--- config.mk ---
export PLATFORM = ihp-sg13g2
export DESIGN_NAME = tx_pattern_gen_flat
export DESIGN_NICKNAME = d
export VERILOG_FILES = /design/src/rtl/tx_pattern_gen_pkg.sv /design/src/rtl/tx_pattern_gen_if.sv /design/src/rtl/tx_pattern_gen_prbs15_lane.sv /design/src/rtl/tx_pattern_gen.sv /design/src/flat_wrapper.sv
export SDC_FILE = /design/constraint.sdc
export NUM_CORES = 1
export LEC_CHECK = 0
export ABC_CLOCK_PERIOD_IN_PS = 1400
export BUFFER_PORTS_ARGS = -buffer_cell sg13g2_buf_1
export CAP_MARGIN = 10
export CORE_UTILIZATION = 30
export CTS_BUF_LIST = sg13g2_buf_16
export DETAILED_ROUTE_END_ITERATION = 8
export GPL_ROUTABILITY_DRIVEN = 0
export PLACE_DENSITY = 0.54
export SKIP_LAST_GASP = 1
export SLEW_MARGIN = 20
export SYNTH_ARGS = -nofsm -noshare
export SYNTH_HDL_FRONTEND = slang
export SYNTH_SLANG_ARGS = --single-unit
--- constraint.sdc ---
create_clock -name clock -period 1.4 [get_ports clock]
set_clock_uncertainty 0.15 [all_clocks]
set_input_delay 0.42 -clock clock [delete_from_list [all_inputs] [get_ports clock]]
set_output_delay 0.42 -clock clock [all_outputs]
set_load 0.01 [all_outputs]
--- src/rtl/tx_pattern_gen_pkg.sv ---
// Shared types and helpers for the transmit pattern generator: mode encoding,
// PAM5 level mapping, constant-level saturation, ramp levels and PRBS seeds.
package tx_pattern_pkg;

    localparam int LANES = 4;

    typedef enum logic [1:0] {
        MODE_IDLE  = 2'd0,
        MODE_PRBS  = 2'd1,
        MODE_CONST = 2'd2,
        MODE_RAMP  = 2'd3
    } mode_t;

    typedef logic signed [2:0] level_t;

    // Packed so that LANE_SEED[i] is the seed of lane i.
    localparam logic [LANES-1:0][14:0] LANE_SEED = {15'h0200, 15'h0040, 15'h0008, 15'h0001};

    function automatic level_t pam5_level(input logic [2:0] idx);
        level_t lvl;
        case (idx)
            3'd0:    lvl = -3'sd2;
            3'd1:    lvl = -3'sd1;
            3'd2:    lvl = 3'sd0;
            3'd3:    lvl = 3'sd1;
            3'd4:    lvl = 3'sd2;
            3'd5:    lvl = -3'sd1;
            3'd6:    lvl = 3'sd0;
            default: lvl = 3'sd1;
        endcase
        return lvl;
    endfunction

    function automatic level_t sat_level(input level_t raw);
        level_t lvl;
        if (raw < -3'sd2) begin
            lvl = -3'sd2;
        end else if (raw > 3'sd2) begin
            lvl = 3'sd2;
        end else begin
            lvl = raw;
        end
        return lvl;
    endfunction

    // phase is 0..4 and lane 0..3, so the sum never exceeds 7 and one fold covers mod 5.
    function automatic level_t ramp_level(input logic [2:0] phase, input logic [1:0] lane);
        logic [2:0] sum;
        level_t     lvl;
        sum = phase + {1'b0, lane};
        case (sum)
            3'd0, 3'd5: lvl = -3'sd2;
            3'd1, 3'd6: lvl = -3'sd1;
            3'd2, 3'd7: lvl = 3'sd0;
            3'd3:       lvl = 3'sd1;
            default:    lvl = 3'sd2;
        endcase
        return lvl;
    endfunction

endpackage

--- src/rtl/tx_pattern_gen_if.sv ---
// Control and sample bus between the pattern generator and its consumer (FFE input side).
interface tx_pattern_gen_if #(
    parameter int WIDTH = 8
);
    logic                    io_start;
    logic                    io_stop;
    logic [1:0]              io_mode;
    logic [15:0]             io_burst_len;
    logic [2:0]              io_const_level;
    logic                    io_out_valid;
    logic signed [WIDTH-1:0] io_out_bits_0;
    logic signed [WIDTH-1:0] io_out_bits_1;
    logic signed [WIDTH-1:0] io_out_bits_2;
    logic signed [WIDTH-1:0] io_out_bits_3;
    logic                    io_busy;
    logic                    io_done;

    modport master (
        input  io_start, io_stop, io_mode, io_burst_len, io_const_level,
        output io_out_valid, io_out_bits_0, io_out_bits_1, io_out_bits_2, io_out_bits_3,
        output io_busy, io_done
    );

    modport slave (
        output io_start, io_stop, io_mode, io_burst_len, io_const_level,
        input  io_out_valid, io_out_bits_0, io_out_bits_1, io_out_bits_2, io_out_bits_3,
        input  io_busy, io_done
    );
endinterface

--- src/rtl/tx_pattern_gen_prbs15_lane.sv ---
// One PRBS15 lane (x^15 + x^14 + 1, Fibonacci) stepping three bits per advance.
// idx reflects the three bits the next advance will produce; the first bit lands in idx[0].
module prbs15_lane #(
    parameter logic [14:0] SEED = 15'h0001
) (
    input  logic       clock,
    input  logic       reset,
    input  logic       load,
    input  logic       adv,
    output logic [2:0] idx
);
    logic [14:0] lfsr;
    logic [14:0] base;
    logic [14:0] stepped;

    // A load restarts from the seed in the same cycle, so the first sample needs no warm-up cycle.
    always_comb begin
        base    = load ? SEED : lfsr;
        stepped = base;
        idx     = '0;
        for (int k = 0; k < 3; k++) begin
            idx[k]  = stepped[14] ^ stepped[13];
            stepped = {stepped[13:0], idx[k]};
        end
    end

    always_ff @(posedge clock) begin
        if (reset) begin
            lfsr <= SEED;
        end else if (load || adv) begin
            lfsr <= stepped;
        end
    end
endmodule

--- src/rtl/tx_pattern_gen.sv ---
// Four-lane PAM5 stimulus source (PRBS / constant / ramp) feeding the FFE input,
// with finite or continuous bursts and fully registered outputs.
module tx_pattern_gen #(
    parameter int WIDTH = 8,
    parameter int SCALE = 32,
    parameter int LANES = tx_pattern_pkg::LANES
) (
    input  logic            clock,
    input  logic            reset,
    tx_pattern_gen_if.master io
);
    import tx_pattern_pkg::*;

    if (2 * SCALE > 2 ** (WIDTH - 1) - 1) begin : g_scale_check
        $error("SCALE too large: 2*SCALE must fit in a signed WIDTH-bit sample");
    end
    if (LANES != 4) begin : g_lanes_check
        $error("LANES must be 4");
    end

    localparam logic signed [WIDTH-1:0] SCALE_S = WIDTH'(SCALE);

    typedef enum logic {S_IDLE, S_RUN} state_t;

    state_t                  state, state_n;
    mode_t                   mode_q, mode_sel;
    logic [15:0]             len_q;
    level_t                  lvl_q, lvl_sel;
    logic [15:0]             cnt, cnt_base;
    logic [2:0]              phase, phase_base;
    logic                    start_ok, emit, done_n;
    logic                    valid_q, done_q;
    logic [2:0]              prbs_idx [LANES];
    level_t                  lane_lvl [LANES];
    logic signed [WIDTH-1:0] sample_n [LANES];
    logic signed [WIDTH-1:0] bits_q   [LANES];

    function automatic logic signed [WIDTH-1:0] scale_level(input level_t lvl);
        logic signed [WIDTH-1:0] wide;
        wide = WIDTH'(lvl);
        return wide * SCALE_S;
    endfunction

    for (genvar g = 0; g < LANES; g++) begin : g_lane
        prbs15_lane #(
            .SEED (LANE_SEED[g])
        ) u_prbs (
            .clock (clock),
            .reset (reset),
            .load  (start_ok),
            .adv   (emit),
            .idx   (prbs_idx[g])
        );
    end

    always_comb begin
        state_n  = state;
        start_ok = 1'b0;
        emit     = 1'b0;
        done_n   = 1'b0;
        case (state)
            S_IDLE: begin
                if (io.io_start && !io.io_stop && io.io_mode != 2'd0) begin
                    start_ok = 1'b1;
                    emit     = 1'b1;
                    state_n  = S_RUN;
                end
            end
            default: begin
                // Stop wins over a burst that would complete in the same cycle.
                if (io.io_stop) begin
                    state_n = S_IDLE;
                end else if (len_q != 16'd0 && cnt == len_q) begin
                    state_n = S_IDLE;
                    done_n  = 1'b1;
                end else begin
                    emit = 1'b1;
                end
            end
        endcase
    end

    // The start cycle already registers the first sample, so it reads the live inputs.
    always_comb begin
        mode_sel   = start_ok ? mode_t'(io.io_mode) : mode_q;
        lvl_sel    = start_ok ? sat_level(level_t'(io.io_const_level)) : lvl_q;
        cnt_base   = start_ok ? 16'd0 : cnt;
        phase_base = start_ok ? 3'd0 : phase;
        for (int l = 0; l < LANES; l++) begin
            case (mode_sel)
                MODE_PRBS:  lane_lvl[l] = pam5_level(prbs_idx[l]);
                MODE_CONST: lane_lvl[l] = lvl_sel;
                MODE_RAMP:  lane_lvl[l] = ramp_level(phase_base, 2'(l));
                default:    lane_lvl[l] = 3'sd0;
            endcase
            sample_n[l] = emit ? scale_level(lane_lvl[l]) : '0;
        end
    end

    always_ff @(posedge clock) begin
        if (reset) begin
            state   <= S_IDLE;
            mode_q  <= MODE_IDLE;
            len_q   <= '0;
            lvl_q   <= '0;
            cnt     <= '0;
            phase   <= '0;
            valid_q <= 1'b0;
            done_q  <= 1'b0;
            for (int l = 0; l < LANES; l++) begin
                bits_q[l] <= '0;
            end
        end else begin
            state   <= state_n;
            valid_q <= emit;
            done_q  <= done_n;
            for (int l = 0; l < LANES; l++) begin
                bits_q[l] <= sample_n[l];
            end
            if (start_ok) begin
                mode_q <= mode_sel;
                len_q  <= io.io_burst_len;
                lvl_q  <= lvl_sel;
            end
            if (emit) begin
                cnt   <= cnt_base + 16'd1;
                phase <= (phase_base == 3'd4) ? 3'd0 : phase_base + 3'd1;
            end
        end
    end

    assign io.io_out_valid  = valid_q;
    assign io.io_out_bits_0 = bits_q[0];
    assign io.io_out_bits_1 = bits_q[1];
    assign io.io_out_bits_2 = bits_q[2];
    assign io.io_out_bits_3 = bits_q[3];
    assign io.io_busy       = (state == S_RUN);
    assign io.io_done       = done_q;
endmodule

--- src/flat_wrapper.sv ---
// flat-port wrapper written by rule: the top's interface ports become plain ports
module tx_pattern_gen_flat import tx_pattern_pkg::*;
#(
    parameter int WIDTH = 8,
    parameter int SCALE = 32,
    parameter int LANES = tx_pattern_pkg::LANES
)
  (clock, reset, io_io_start, io_io_stop, io_io_mode, io_io_burst_len, io_io_const_level, io_io_out_valid, io_io_out_bits_0, io_io_out_bits_1, io_io_out_bits_2, io_io_out_bits_3, io_io_busy, io_io_done);
  tx_pattern_gen_if #(.WIDTH(WIDTH)) io_i ();
  input  logic clock;
  input  logic reset;
  input wire logic [$bits(io_i.io_start)-1:0] io_io_start;
  input wire logic [$bits(io_i.io_stop)-1:0] io_io_stop;
  input wire logic [$bits(io_i.io_mode)-1:0] io_io_mode;
  input wire logic [$bits(io_i.io_burst_len)-1:0] io_io_burst_len;
  input wire logic [$bits(io_i.io_const_level)-1:0] io_io_const_level;
  output wire logic [$bits(io_i.io_out_valid)-1:0] io_io_out_valid;
  output wire logic [$bits(io_i.io_out_bits_0)-1:0] io_io_out_bits_0;
  output wire logic [$bits(io_i.io_out_bits_1)-1:0] io_io_out_bits_1;
  output wire logic [$bits(io_i.io_out_bits_2)-1:0] io_io_out_bits_2;
  output wire logic [$bits(io_i.io_out_bits_3)-1:0] io_io_out_bits_3;
  output wire logic [$bits(io_i.io_busy)-1:0] io_io_busy;
  output wire logic [$bits(io_i.io_done)-1:0] io_io_done;
  assign io_i.io_start = io_io_start;
  assign io_i.io_stop = io_io_stop;
  assign io_i.io_mode = io_io_mode;
  assign io_i.io_burst_len = io_io_burst_len;
  assign io_i.io_const_level = io_io_const_level;
  assign io_io_out_valid = io_i.io_out_valid;
  assign io_io_out_bits_0 = io_i.io_out_bits_0;
  assign io_io_out_bits_1 = io_i.io_out_bits_1;
  assign io_io_out_bits_2 = io_i.io_out_bits_2;
  assign io_io_out_bits_3 = io_i.io_out_bits_3;
  assign io_io_busy = io_i.io_busy;
  assign io_io_done = io_i.io_done;
  tx_pattern_gen #(.WIDTH(WIDTH), .SCALE(SCALE), .LANES(LANES)) u_core (.clock(clock), .reset(reset), .io(io_i));
endmodule
==> results of run 1 <==
## metrics by stage
step | setup TNS (ns) | util (%) | power [mW] | hold WS (ns)
CTS | -10.12 | 44.4 | 11.9 | 0.119
floorplan | -0.604 | - | 4.89 | 0.117
global placement | -23.31 | 36.8 | 5.08 | 0.125
finish | -9.69 | 45.9 | 11.9 | 0.135
detailed placement | -24.28 | 36.8 | 5.08 | 0.127
global route | -17.71 | 45.9 | 12.2 | 0.103
## routing by layer
metal | vias to the layer above | routed length, µm | GRT usage, % | part of all wire (%)
Metal1 | 2872 | - | - | -
Metal2 | 2228 | 12100 | 14.5 | 56
Metal3 | 56 | 9350 | 9.30 | 43
Metal4 | 0 | 242 | 0.0173 | 1.1
Metal5 | - | 0 | 0 | 0
## critical path, cell delays in order (launching register included)
cell	delay, ns
dfrbpq_2	0.19
xor2_1	0.12
nor4_2	0.18
nand3_1	0.16
o21ai_1	0.18
buf_8	0.15
buf_8	0.08
buf_16	0.07
buf_16	0.07
nor2_1	0.04
nor3_1	0.08
## kinds of logic after synthesis
group                  Yosys count  share of synthesized area [%]
AND/OR/NAND/NOR                297                           23.6
AO/OA/AOI/OAI                  134                           12.0
flip-flops                     114                           51.5
buffers and inverters           75                           7.32
XOR/XNOR                        33                           4.42
multiplexers                     6                           1.00
other                            2                          0.134
## registers in the layout, indices dropped and copies added, names as in the netlist
register                   count
u_core.g_lane.u_prbs.lfsr     60
u_core.mode_q                  2
u_core.bits_q                 12
u_core.io.io_done              1
u_core.phase                   3
u_core.len_q                  16
u_core.cnt                    16
u_core.lvl_q                   3
u_core.io.io_out_valid         1
## worst paths after layout
kind / from / endpoint / depth (start not counted)
max: u_core.len_q[8] / u_core.g_lane[3].u_prbs.lfsr[1] / 10
min: u_core.g_lane[3].u_prbs.lfsr[0] / u_core.g_lane[3].u_prbs.lfsr[3] / 2
max reg2reg: u_core.len_q[8] / u_core.g_lane[3].u_prbs.lfsr[1] / 10
min reg2reg: u_core.g_lane[3].u_prbs.lfsr[0] / u_core.g_lane[3].u_prbs.lfsr[3] / 2
## layout make-up
type | instances | area, µm² | area share, %
clock buffers | 49 | 2220 | 13.8
clock inverters | 14 | 76.2 | 0.473
inverters | 11 | 59.9 | 0.371
multi-input cells | 470 | 4810 | 29.8
flip-flops and latches | 114 | 5600 | 34.7
tie cells | 134 | 973 | 6.03
repair buffers | 210 | 2380 | 14.8
## power groups by stage
stage               clock, mW  sequential [mW]  combinational [mW]
floorplan                   0             4.54               0.347
global placement            0             4.55               0.527
detailed placement          0             4.56               0.526
CTS                      6.79             4.53               0.583
global route             6.98             4.54               0.708
finish                   6.72             4.53               0.642
## timing repair
item                       CTS  global route
gates resized for setup     39            74
setup buffers               16            13
pin swaps                   19            38
setup endpoints to repair   93           106
hold buffers                 0             0
## cells in the final DEF (no fill, tap or decap), drive strengths merged, types with 10 or more instances in the layout
cell and count:
a21oi 86, and2 13, buf 259, dfrbpq 114, inv 25, nand2 118
nand3 34, nor2 44, nor2b 10, nor3 24, nor4 10, o21ai 28
or3 11, tiehi 114, tielo 20, xor2 27
==> results.py, run 1 <==
metrics = {
    "outcome": {
        "status": "finished with violations",
        "violations": "max-fanout violations, negative setup slack",
    },
    "power": {
        "p_int_mw": 9.88,
        "clockPowerShare_pct": 56.5,
        "ir_drop_mv": 34.4,
        "seq_power_share_pct": 38.1,
        "p_sw_mw": 2.01,
        "power.density_nw_per_um2": 738,
        "comb_power_share_pct": 5.4,
        "sw_frac_of_total_pct": 16.9,
        "p_leak_nw": 1310,
    },
    "worst_setup_path": {
        "crit_fanout": 8,
        "worst_setup_path_end_kind": "flip-flop",
        "start_kind": "flip-flop",
        "arrival_ns": 1.61,
        "crit_type": "flip-flop to flip-flop",
        "cp.required_ns": 1.41,
        "r2r_setup_slack_ns": -0.19,
    },
    "die": {
        "die_w_um": 225,
        "nWellTaps": 0,
        "core_um2": 35100,
        "die_h_um": 225,
        "start_util_pct": 30.9,
        "ios": 60,
        "rows": 49,
        "die_area_um2": 50700,
    },
    "drt": {
        "dr.pass1.iters": 4,
        "drt_iter0_markers": 189,
        "drc": 0,
        "via_count": 5156,
        "wire_per_inst_um": 21.7,
        "antenna_left": 0,
        "finalWirelength_um": 21700,
        "via_per_inst": 5.15,
    },
    "global_routing": {
        "grt_overflow": 0,
        "grt_max_degree": 17,
        "grt_pass1_vias": 5481,
        "grt_pass1_wl_um": 34400,
        "track_usage_pct": 5.83,
        "antenna_found_initial": 0,
    },
    "synthesis": {
        "post-synth-top-area-cell": "dfrbpq_1",
        "ys.warnings.count": 1,
        "dominantRegCellSynth": "dfrbpq_1",
        "seq_area_frac_synth_pct": 51.5,
        "syn_area_um2": 10800,
        "syn_inst": 661,
        "synth.distinct_cells": 37,
        "avgSynthCellArea_um2": 16.4,
        "yosys.area.top_type_share_pct": 51.5,
        "yosysMostFrequentCell": "nand2_1",
        "synth-seq-cells": 114,
        "ys_top_cells_by_count": "nand2_1 (116), dfrbpq_1 (114), a21oi_1 (85)",
        "synth_area_leaders": "dfrbpq_1 (52%), nand2_1 (7.8%), a21oi_1 (7.1%)",
    },
    "place": {
        "dp_hpwl_um": 16000,
        "dp_cells": 922,
        "port_buffers": 39,
        "place_area_um2": 12900,
        "place_ws_ns": -0.306,
    },
    "cts": {
        "cts.path.max_buffers": 3,
        "cts-root-buf": "buf_16",
        "cts_max_level": 5,
        "clock_latency_ns": 0.29,
        "clock_sinks": 114,
        "cts-buffers-inserted": 49,
        "cts_tree": "built",
        "clk_pin_slew_ns": 0.02,
    },
    "timing": {
        "fin_crit_sh_pct": 114,
        "slew_headroom_pct": 90.9,
        "drv_fanout": 1,
        "setup_viol": 88,
        "hold_violations": 0,
        "finalWorstSetupSlack_ns": -0.194,
        "period_needed_ns": 1.59,
        "rsz0062_at_grt": "yes",
        "finalMaxSlewViolations": 0,
        "tightest_slew_ns": 0.227,
        "timing.fmax_mhz": 627,
    },
    "final_layout": {
        "design_area_um2": 16100,
        "antennaDiodeCount": 0,
        "fill_cells": 2097,
        "drive_gt1_share_pct": 19.9,
        "final_cells": 1002,
        "final_nets": 1015,
        "syn_to_final_growth_pct": 48.8,
    },
    "run": {
        "drv_cap": 0,
    },
    "hold_path": {
        "holdCritPathClass": "flip-flop to flip-flop",
    },
}
Power figures use the tool's default switching activity.
==> inputs of run 2 (changes only) <==
--- a/config.mk
+++ b/config.mk
@@ -5,14 +5,14 @@
 export SDC_FILE = /design/constraint.sdc
 export NUM_CORES = 1
 export LEC_CHECK = 0
+export ABC_AREA = 1
 export ABC_CLOCK_PERIOD_IN_PS = 1400
 export BUFFER_PORTS_ARGS = -buffer_cell sg13g2_buf_1
 export CAP_MARGIN = 10
 export CORE_UTILIZATION = 30
 export CTS_BUF_LIST = sg13g2_buf_16
 export DETAILED_ROUTE_END_ITERATION = 8
-export GPL_ROUTABILITY_DRIVEN = 0
-export PLACE_DENSITY = 0.54
+export PLACE_DENSITY = 0.55
 export SKIP_LAST_GASP = 1
 export SLEW_MARGIN = 20
 export SYNTH_ARGS = -nofsm -noshare
==> results.py, run 2 <==
metrics = {
    "outcome": {
        "status": "finished with violations",
        "violations": "max-fanout violations, negative setup slack",
    },
    "cts": {
        "cts_max_level": 5,
        "clock_latency_ns": 0.28,
        "cts_tree": "built",
        "clk_pin_slew_ns": 0.02,
        "cts-buffers-inserted": 49,
        "clock_sinks": 114,
        "holdBufCountCts": 0,
        "cts.path.max_buffers": 3,
        "cts-root-buf": "buf_16",
    },
    "global_routing": {
        "grt_pass1_vias": 5323,
        "grt_overflow": 0,
        "grt_pass1_wl_um": 32800,
        "antenna_found_initial": 0,
        "grt_max_degree": 17,
        "track_usage_pct": 5.90,
    },
    "synthesis": {
        "avgSynthCellArea_um2": 15.9,
        "yosys.area.top_type_share_pct": 55.3,
        "synth.distinct_cells": 31,
        "synth_area_leaders": "dfrbpq_1 (55%), nor2_1 (6.4%), a21oi_1 (6.2%)",
        "syn_inst": 636,
        "seq_area_frac_synth_pct": 55.3,
        "post-synth-top-area-cell": "dfrbpq_1",
        "yosysMostFrequentCell": "dfrbpq_1",
        "ys.warnings.count": 1,
        "synth-seq-cells": 114,
        "ys_top_cells_by_count": "dfrbpq_1 (114), nor2_1 (89), a21oi_1 (69)",
        "syn_area_um2": 10100,
        "dominantRegCellSynth": "dfrbpq_1",
    },
    "drt": {
        "drc": 0,
        "via_per_inst": 5.04,
        "dr.pass1.iters": 5,
        "via_count": 5069,
        "wire_per_inst_um": 20.6,
        "drt_iter0_markers": 163,
        "finalWirelength_um": 20700,
        "antenna_left": 0,
    },
    "power": {
        "design_power_total_mw": 11.9,
        "ir_drop_mv": 14.8,
        "p_leak_nw": 1210,
        "power.density_nw_per_um2": 755,
    },
    "worst_setup_path": {
        "cp.required_ns": 1.41,
        "arrival_ns": 1.62,
        "crit_fanout": 8,
        "crit_type": "flip-flop to flip-flop",
        "start_kind": "flip-flop",
        "worst_setup_path_end_kind": "flip-flop",
    },
    "place": {
        "gp_congestion": 0.444,
        "place_area_um2": 12400,
        "dp_hpwl_um": 15100,
        "port_buffers": 39,
    },
    "timing": {
        "period_needed_ns": 1.61,
        "tightest_slew_ns": 0.199,
        "setup-tns-final_ns": -14.13,
        "holdWs_ns": 0.140,
        "drv_fanout": 1,
        "finalWorstSetupSlack_ns": -0.212,
        "slew_headroom_pct": 92.1,
        "hold_violations": 0,
        "timing.fmax_mhz": 621,
        "rsz0062_at_grt": "yes",
        "setup_viol": 93,
        "fin_crit_sh_pct": 115,
        "finalMaxSlewViolations": 0,
    },
    "die": {
        "rows": 48,
        "die_area_um2": 47700,
        "ios": 60,
        "die_h_um": 218,
        "start_util_pct": 30.4,
        "nWellTaps": 0,
        "die_w_um": 218,
        "core_um2": 33200,
    },
    "final_layout": {
        "final_nets": 1019,
        "largest_register_ffs": 60,
        "top_regs": "u_core.g_lane.u_prbs.lfsr: 60 flops, u_core.cnt: 16 flops, u_core.len_q: 16 flops",
        "fill_cells": 1956,
        "layout_common_cells": "buf_1 (169), tiehi (114), dfrbpq_1 (101), nor2_1 (77), inv_1 (69)",
        "regMostFlops": "u_core.g_lane.u_prbs.lfsr",
        "syn_to_final_growth_pct": 56.0,
        "final_common_cell": "buf_1",
        "final_util_pct": 47.5,
        "drive_gt1_share_pct": 19.4,
        "design_area_um2": 15800,
        "antennaDiodeCount": 0,
    },
    "hold_path": {
        "holdCritPathClass": "flip-flop to flip-flop",
    },
    "run": {
        "drv_cap": 0,
    },
}
run 2: cell count changes after synthesis, sizes merged, moves of 9 or more:
cell / before / now
a22oi: 8 / 36
nand2: 118 / 62
buf: 64 / 55
or3: 11 / 0
a21oi: 86 / 69
nor2: 44 / 90
a21o: 3 / 13
xor2: 27 / 11
inv: 11 / 63
o21ai: 28 / 41
and2: 13 / 3
nand3: 34 / 10
run 2: critical path: stages, from the launching register on:
cell and delay, ns:
dfrbpq_1 0.19, xor2_1 0.13, nor4_2 0.16, and2_1 0.12, nand3_1 0.08, buf_4 0.10
nand2_2 0.06, nand2_2 0.11, buf_1 0.10, o21ai_1 0.04, buf_2 0.12, buf_8 0.10
a21oi_2 0.03
run 2: kinds of logic (layout without fill, tap and decap cells):
group                     after synthesis  after routing  synth area share [%]
xor gates and xnor gates               25             25                  3.59
DFF                                   114            114                  55.3
and+or+nand+nor                       215            215                  17.4
other                                   2            134                 0.144
AOI/OAI and AO/OA                     162            162                  15.8
buffers and inverters                 118            356                  7.76
run 2: what timing repair did:
item	in CTS	in global routing
gates resized for setup	72	57
endpoints found under the hold margin	0	0
setup buffers	24	8
setup endpoints to repair	92	106
pin swaps	16	19
cloned	0	0
run 2: power by group:
group          switching, mW  total, mW  internal (mW)
logic                  0.332      0.627          0.295
clock network           1.63       6.71           5.09
registers             0.0356       4.55           4.52
run 2: routing by layer:
| layer | up-vias | share of wire, % | global-route usage [%] | wire [µm] |
|---|---|---|---|---|
| Metal1 | 2798 | - | - | - |
| Metal2 | 2203 | 56 | 15.0 | 11600 |
| Metal3 | 66 | 41 | 9.16 | 8610 |
| Metal4 | 2 | 2.4 | 0.0462 | 489 |
| Metal5 | - | 0.14 | 0 | 29 |
run 2: worst paths after layout:
check | from | endpoint | slack, ns | cells after the start
setup reg to reg | u_core.len_q[15] | u_core.bits_q[2][5] | -0.21 | 12
hold reg to reg | u_core.g_lane[2].u_prbs.lfsr[6] | u_core.g_lane[2].u_prbs.lfsr[9] | 0.14 | 2
hold / removal | u_core.g_lane[2].u_prbs.lfsr[6] | u_core.g_lane[2].u_prbs.lfsr[9] | 0.14 | 2
setup / recovery | u_core.len_q[15] | u_core.bits_q[2][5] | -0.21 | 12
run 2: through the flow:
| stage | cells | worst slack, ns |
|---|---|---|
| 4_1_cts | 1002 | -0.228 |
| 2_1_floorplan | 768 | -0.282 |
| 5_1_grt | 1006 | -0.337 |
| 3_5_place_dp | 919 | -0.475 |
| 3_3_place_gp | 919 | -0.426 |
| 6_report | 1006 | -0.212 |
run 2: layout make-up:
type                    count  area [µm²]  area share [%]
multi-input cells         402        4010            25.5
inverters                  63         392            2.49
clock inverters            14        76.2           0.484
tie cells                 134         973            6.17
flip-flops and latches    114        5610            35.6
repair buffers            230        2470            15.7
clock buffers              49        2220            14.1
==> inputs of run 3 (changes only) <==
--- a/config.mk
+++ b/config.mk
@@ -9,10 +9,13 @@
 export ABC_CLOCK_PERIOD_IN_PS = 1400
 export BUFFER_PORTS_ARGS = -buffer_cell sg13g2_buf_1
 export CAP_MARGIN = 10
+export CELL_PAD_IN_SITES_DETAIL_PLACEMENT = 1
+export CELL_PAD_IN_SITES_GLOBAL_PLACEMENT = 1
 export CORE_UTILIZATION = 30
 export CTS_BUF_LIST = sg13g2_buf_16
 export DETAILED_ROUTE_END_ITERATION = 8
-export PLACE_DENSITY = 0.55
+export PLACE_DENSITY = 0.64
+export SETUP_SLACK_MARGIN = 0.02
 export SKIP_LAST_GASP = 1
 export SLEW_MARGIN = 20
 export SYNTH_ARGS = -nofsm -noshare
==> results.py, run 3 (synthesis gave the netlist of run 2 again) <==
metrics = {
    "outcome": {
        "status": "finished with violations",
        "violations": "max-fanout violations, negative setup slack",
    },
    "hold_path": {
        "min_path_cells": 2,
        "holdCritPathClass": "flip-flop to flip-flop",
    },
    "worst_setup_path": {
        "r2r_setup_slack_ns": -0.33,
        "cp.required_ns": 1.41,
        "start_kind": "flip-flop",
        "arrival_ns": 1.74,
        "crit_type": "flip-flop to flip-flop",
        "rr_worst_depth": 11,
        "crit_fanout": 8,
        "worst_setup_path_end_kind": "flip-flop",
    },
    "timing": {
        "timing.fmax_mhz": 578,
        "finalWorstSetupSlack_ns": -0.330,
        "rsz0062_at_grt": "yes",
        "hold_violations": 0,
        "finalMaxSlewViolations": 0,
        "setup_viol": 93,
        "holdWs_ns": 0.141,
        "slew_headroom_pct": 92.2,
        "tightest_slew_ns": 0.195,
        "drv_fanout": 1,
        "period_needed_ns": 1.73,
        "fin_crit_sh_pct": 124,
    },
    "drt": {
        "via_per_inst": 5.06,
        "wire_per_inst_um": 22.5,
        "wl_metal4_um": 204,
        "drt-metal2-wl_um": 12800,
        "metal3WireLength_um": 9560,
        "dr.pass1.iters": 4,
        "antenna_left": 0,
        "via_count": 5091,
        "drc": 0,
        "finalWirelength_um": 22600,
        "drt_iter0_markers": 146,
    },
    "place": {
        "place_area_um2": 12500,
        "gp_congestion": 0.446,
        "port_buffers": 39,
        "dp_hpwl_um": 16300,
    },
    "die": {
        "ios": 60,
        "core_um2": 33200,
        "die_area_um2": 47700,
        "nWellTaps": 0,
        "start_util_pct": 30.4,
        "die_w_um": 218,
        "die_h_um": 218,
        "rows": 48,
    },
    "cts": {
        "cts_max_level": 5,
        "cts-root-buf": "buf_16",
        "cts-buffers-inserted": 49,
        "clk_pin_slew_ns": 0.02,
        "cts_tree": "built",
        "clock_sinks": 114,
        "cts.path.max_buffers": 3,
        "clock_latency_ns": 0.28,
    },
    "power": {
        "comb_power_share_pct": 5.1,
        "sw_frac_of_total_pct": 16.9,
        "seq_power_share_pct": 38.3,
        "p_sw_mw": 2.01,
        "power.density_nw_per_um2": 769,
        "p_leak_nw": 1120,
        "clockPowerShare_pct": 56.6,
        "design_power_total_mw": 11.9,
        "p_int_mw": 9.88,
        "ir_drop_mv": 14.2,
    },
    "final_layout": {
        "largest_register_ffs": 60,
        "final_nets": 1019,
        "design_area_um2": 15500,
        "antennaDiodeCount": 0,
        "layout_common_cells": "buf_1 (170), tiehi (114), dfrbpq_1 (105), nor2_1 (75), inv_1 (71)",
        "final_util_pct": 46.6,
        "syn_to_final_growth_pct": 53.0,
        "multi_input_area_um2": 3920,
        "final_common_cell": "buf_1",
        "drive_gt1_share_pct": 17.5,
        "regMostFlops": "u_core.g_lane.u_prbs.lfsr",
        "top_regs": "u_core.g_lane.u_prbs.lfsr: 60 flops, u_core.cnt: 16 flops, u_core.len_q: 16 flops",
        "regArea_um2": 5600,
        "fill_cells": 2292,
    },
    "global_routing": {
        "grt_overflow": 0,
        "grt_max_degree": 17,
        "track_usage_pct": 6.35,
        "antenna_found_initial": 0,
        "grt_pass1_vias": 5595,
        "grt_pass1_wl_um": 35500,
    },
    "run": {
        "drv_cap": 0,
    },
}
run 3: cell count changes in the layout (fill, tap and decap cells not counted), moves of 4 or more:
cell,previous run,this run
a21oi_1,46,60
a21oi_2,23,9
buf_16,59,53
buf_2,26,21
buf_4,4,15
dfrbpq_1,101,105
dfrbpq_2,13,9
nand2_1,49,45
nand2_2,13,17
run 3: per-layer routing:
layer,part of all wire [%],track usage [%],vias to the layer above
Metal5,0,0,-
Metal4,0.90,0,0
Metal3,42,9.96,30
Metal2,57,16.1,2266
Metal1,-,-,2795
run 3: final timing paths:
check | startpoint | to
setup / recovery | u_core.len_q[12] | u_core.bits_q[1][5]
hold / removal | u_core.g_lane[3].u_prbs.lfsr[9] | u_core.g_lane[3].u_prbs.lfsr[12]
setup reg to reg | u_core.len_q[12] | u_core.bits_q[1][5]
hold reg to reg | u_core.g_lane[3].u_prbs.lfsr[9] | u_core.g_lane[3].u_prbs.lfsr[12]
run 3: what timing repair did:
action                                  in CTS  in global routing
endpoints found under the setup margin     110                111
resized for setup                           32                 49
pin swaps                                   11                 17
setup buffers                               17                 10
hold buffers                                 0                  0
run 3: layout make-up:
cell class,instances,share of cell area (%)
Multi-Input combinational cell,402,25.4
Inverter,63,2.36
Timing Repair Buffer,230,14.9
Clock inverter,14,0.493
Sequential cell,114,36.2
Tie cell,134,6.29
Clock buffer,49,14.4
run 3: stage by stage:
step                worst slack (ns)  TNS, ns  cells
detailed placement            -0.496   -38.69    921
global placement              -0.442   -33.12    921
CTS                           -0.365   -29.66    997
finish                        -0.330   -24.69   1006
global route                  -0.518   -42.11   1006
floorplan                     -0.282    -4.07    768
run 3: power by group through the flow:
stage	Clock [mW]	Sequential [mW]	Combinational [mW]
global route	6.97	4.56	0.681
finish	6.73	4.55	0.608
CTS	6.79	4.55	0.541
floorplan	0	4.57	0.325
detailed placement	0	4.57	0.503
global placement	0	4.57	0.497
run 3: critical path: stages (launching register included):
cell	delay [ns]
dfrbpq_2	0.20
buf_2	0.08
xnor2_1	0.09
nand4_1	0.21
nor3_2	0.10
nand3_1	0.16
nand2_2	0.08
nand2_2	0.12
buf_4	0.11
o21ai_1	0.08
buf_4	0.19
a21oi_2	0.04
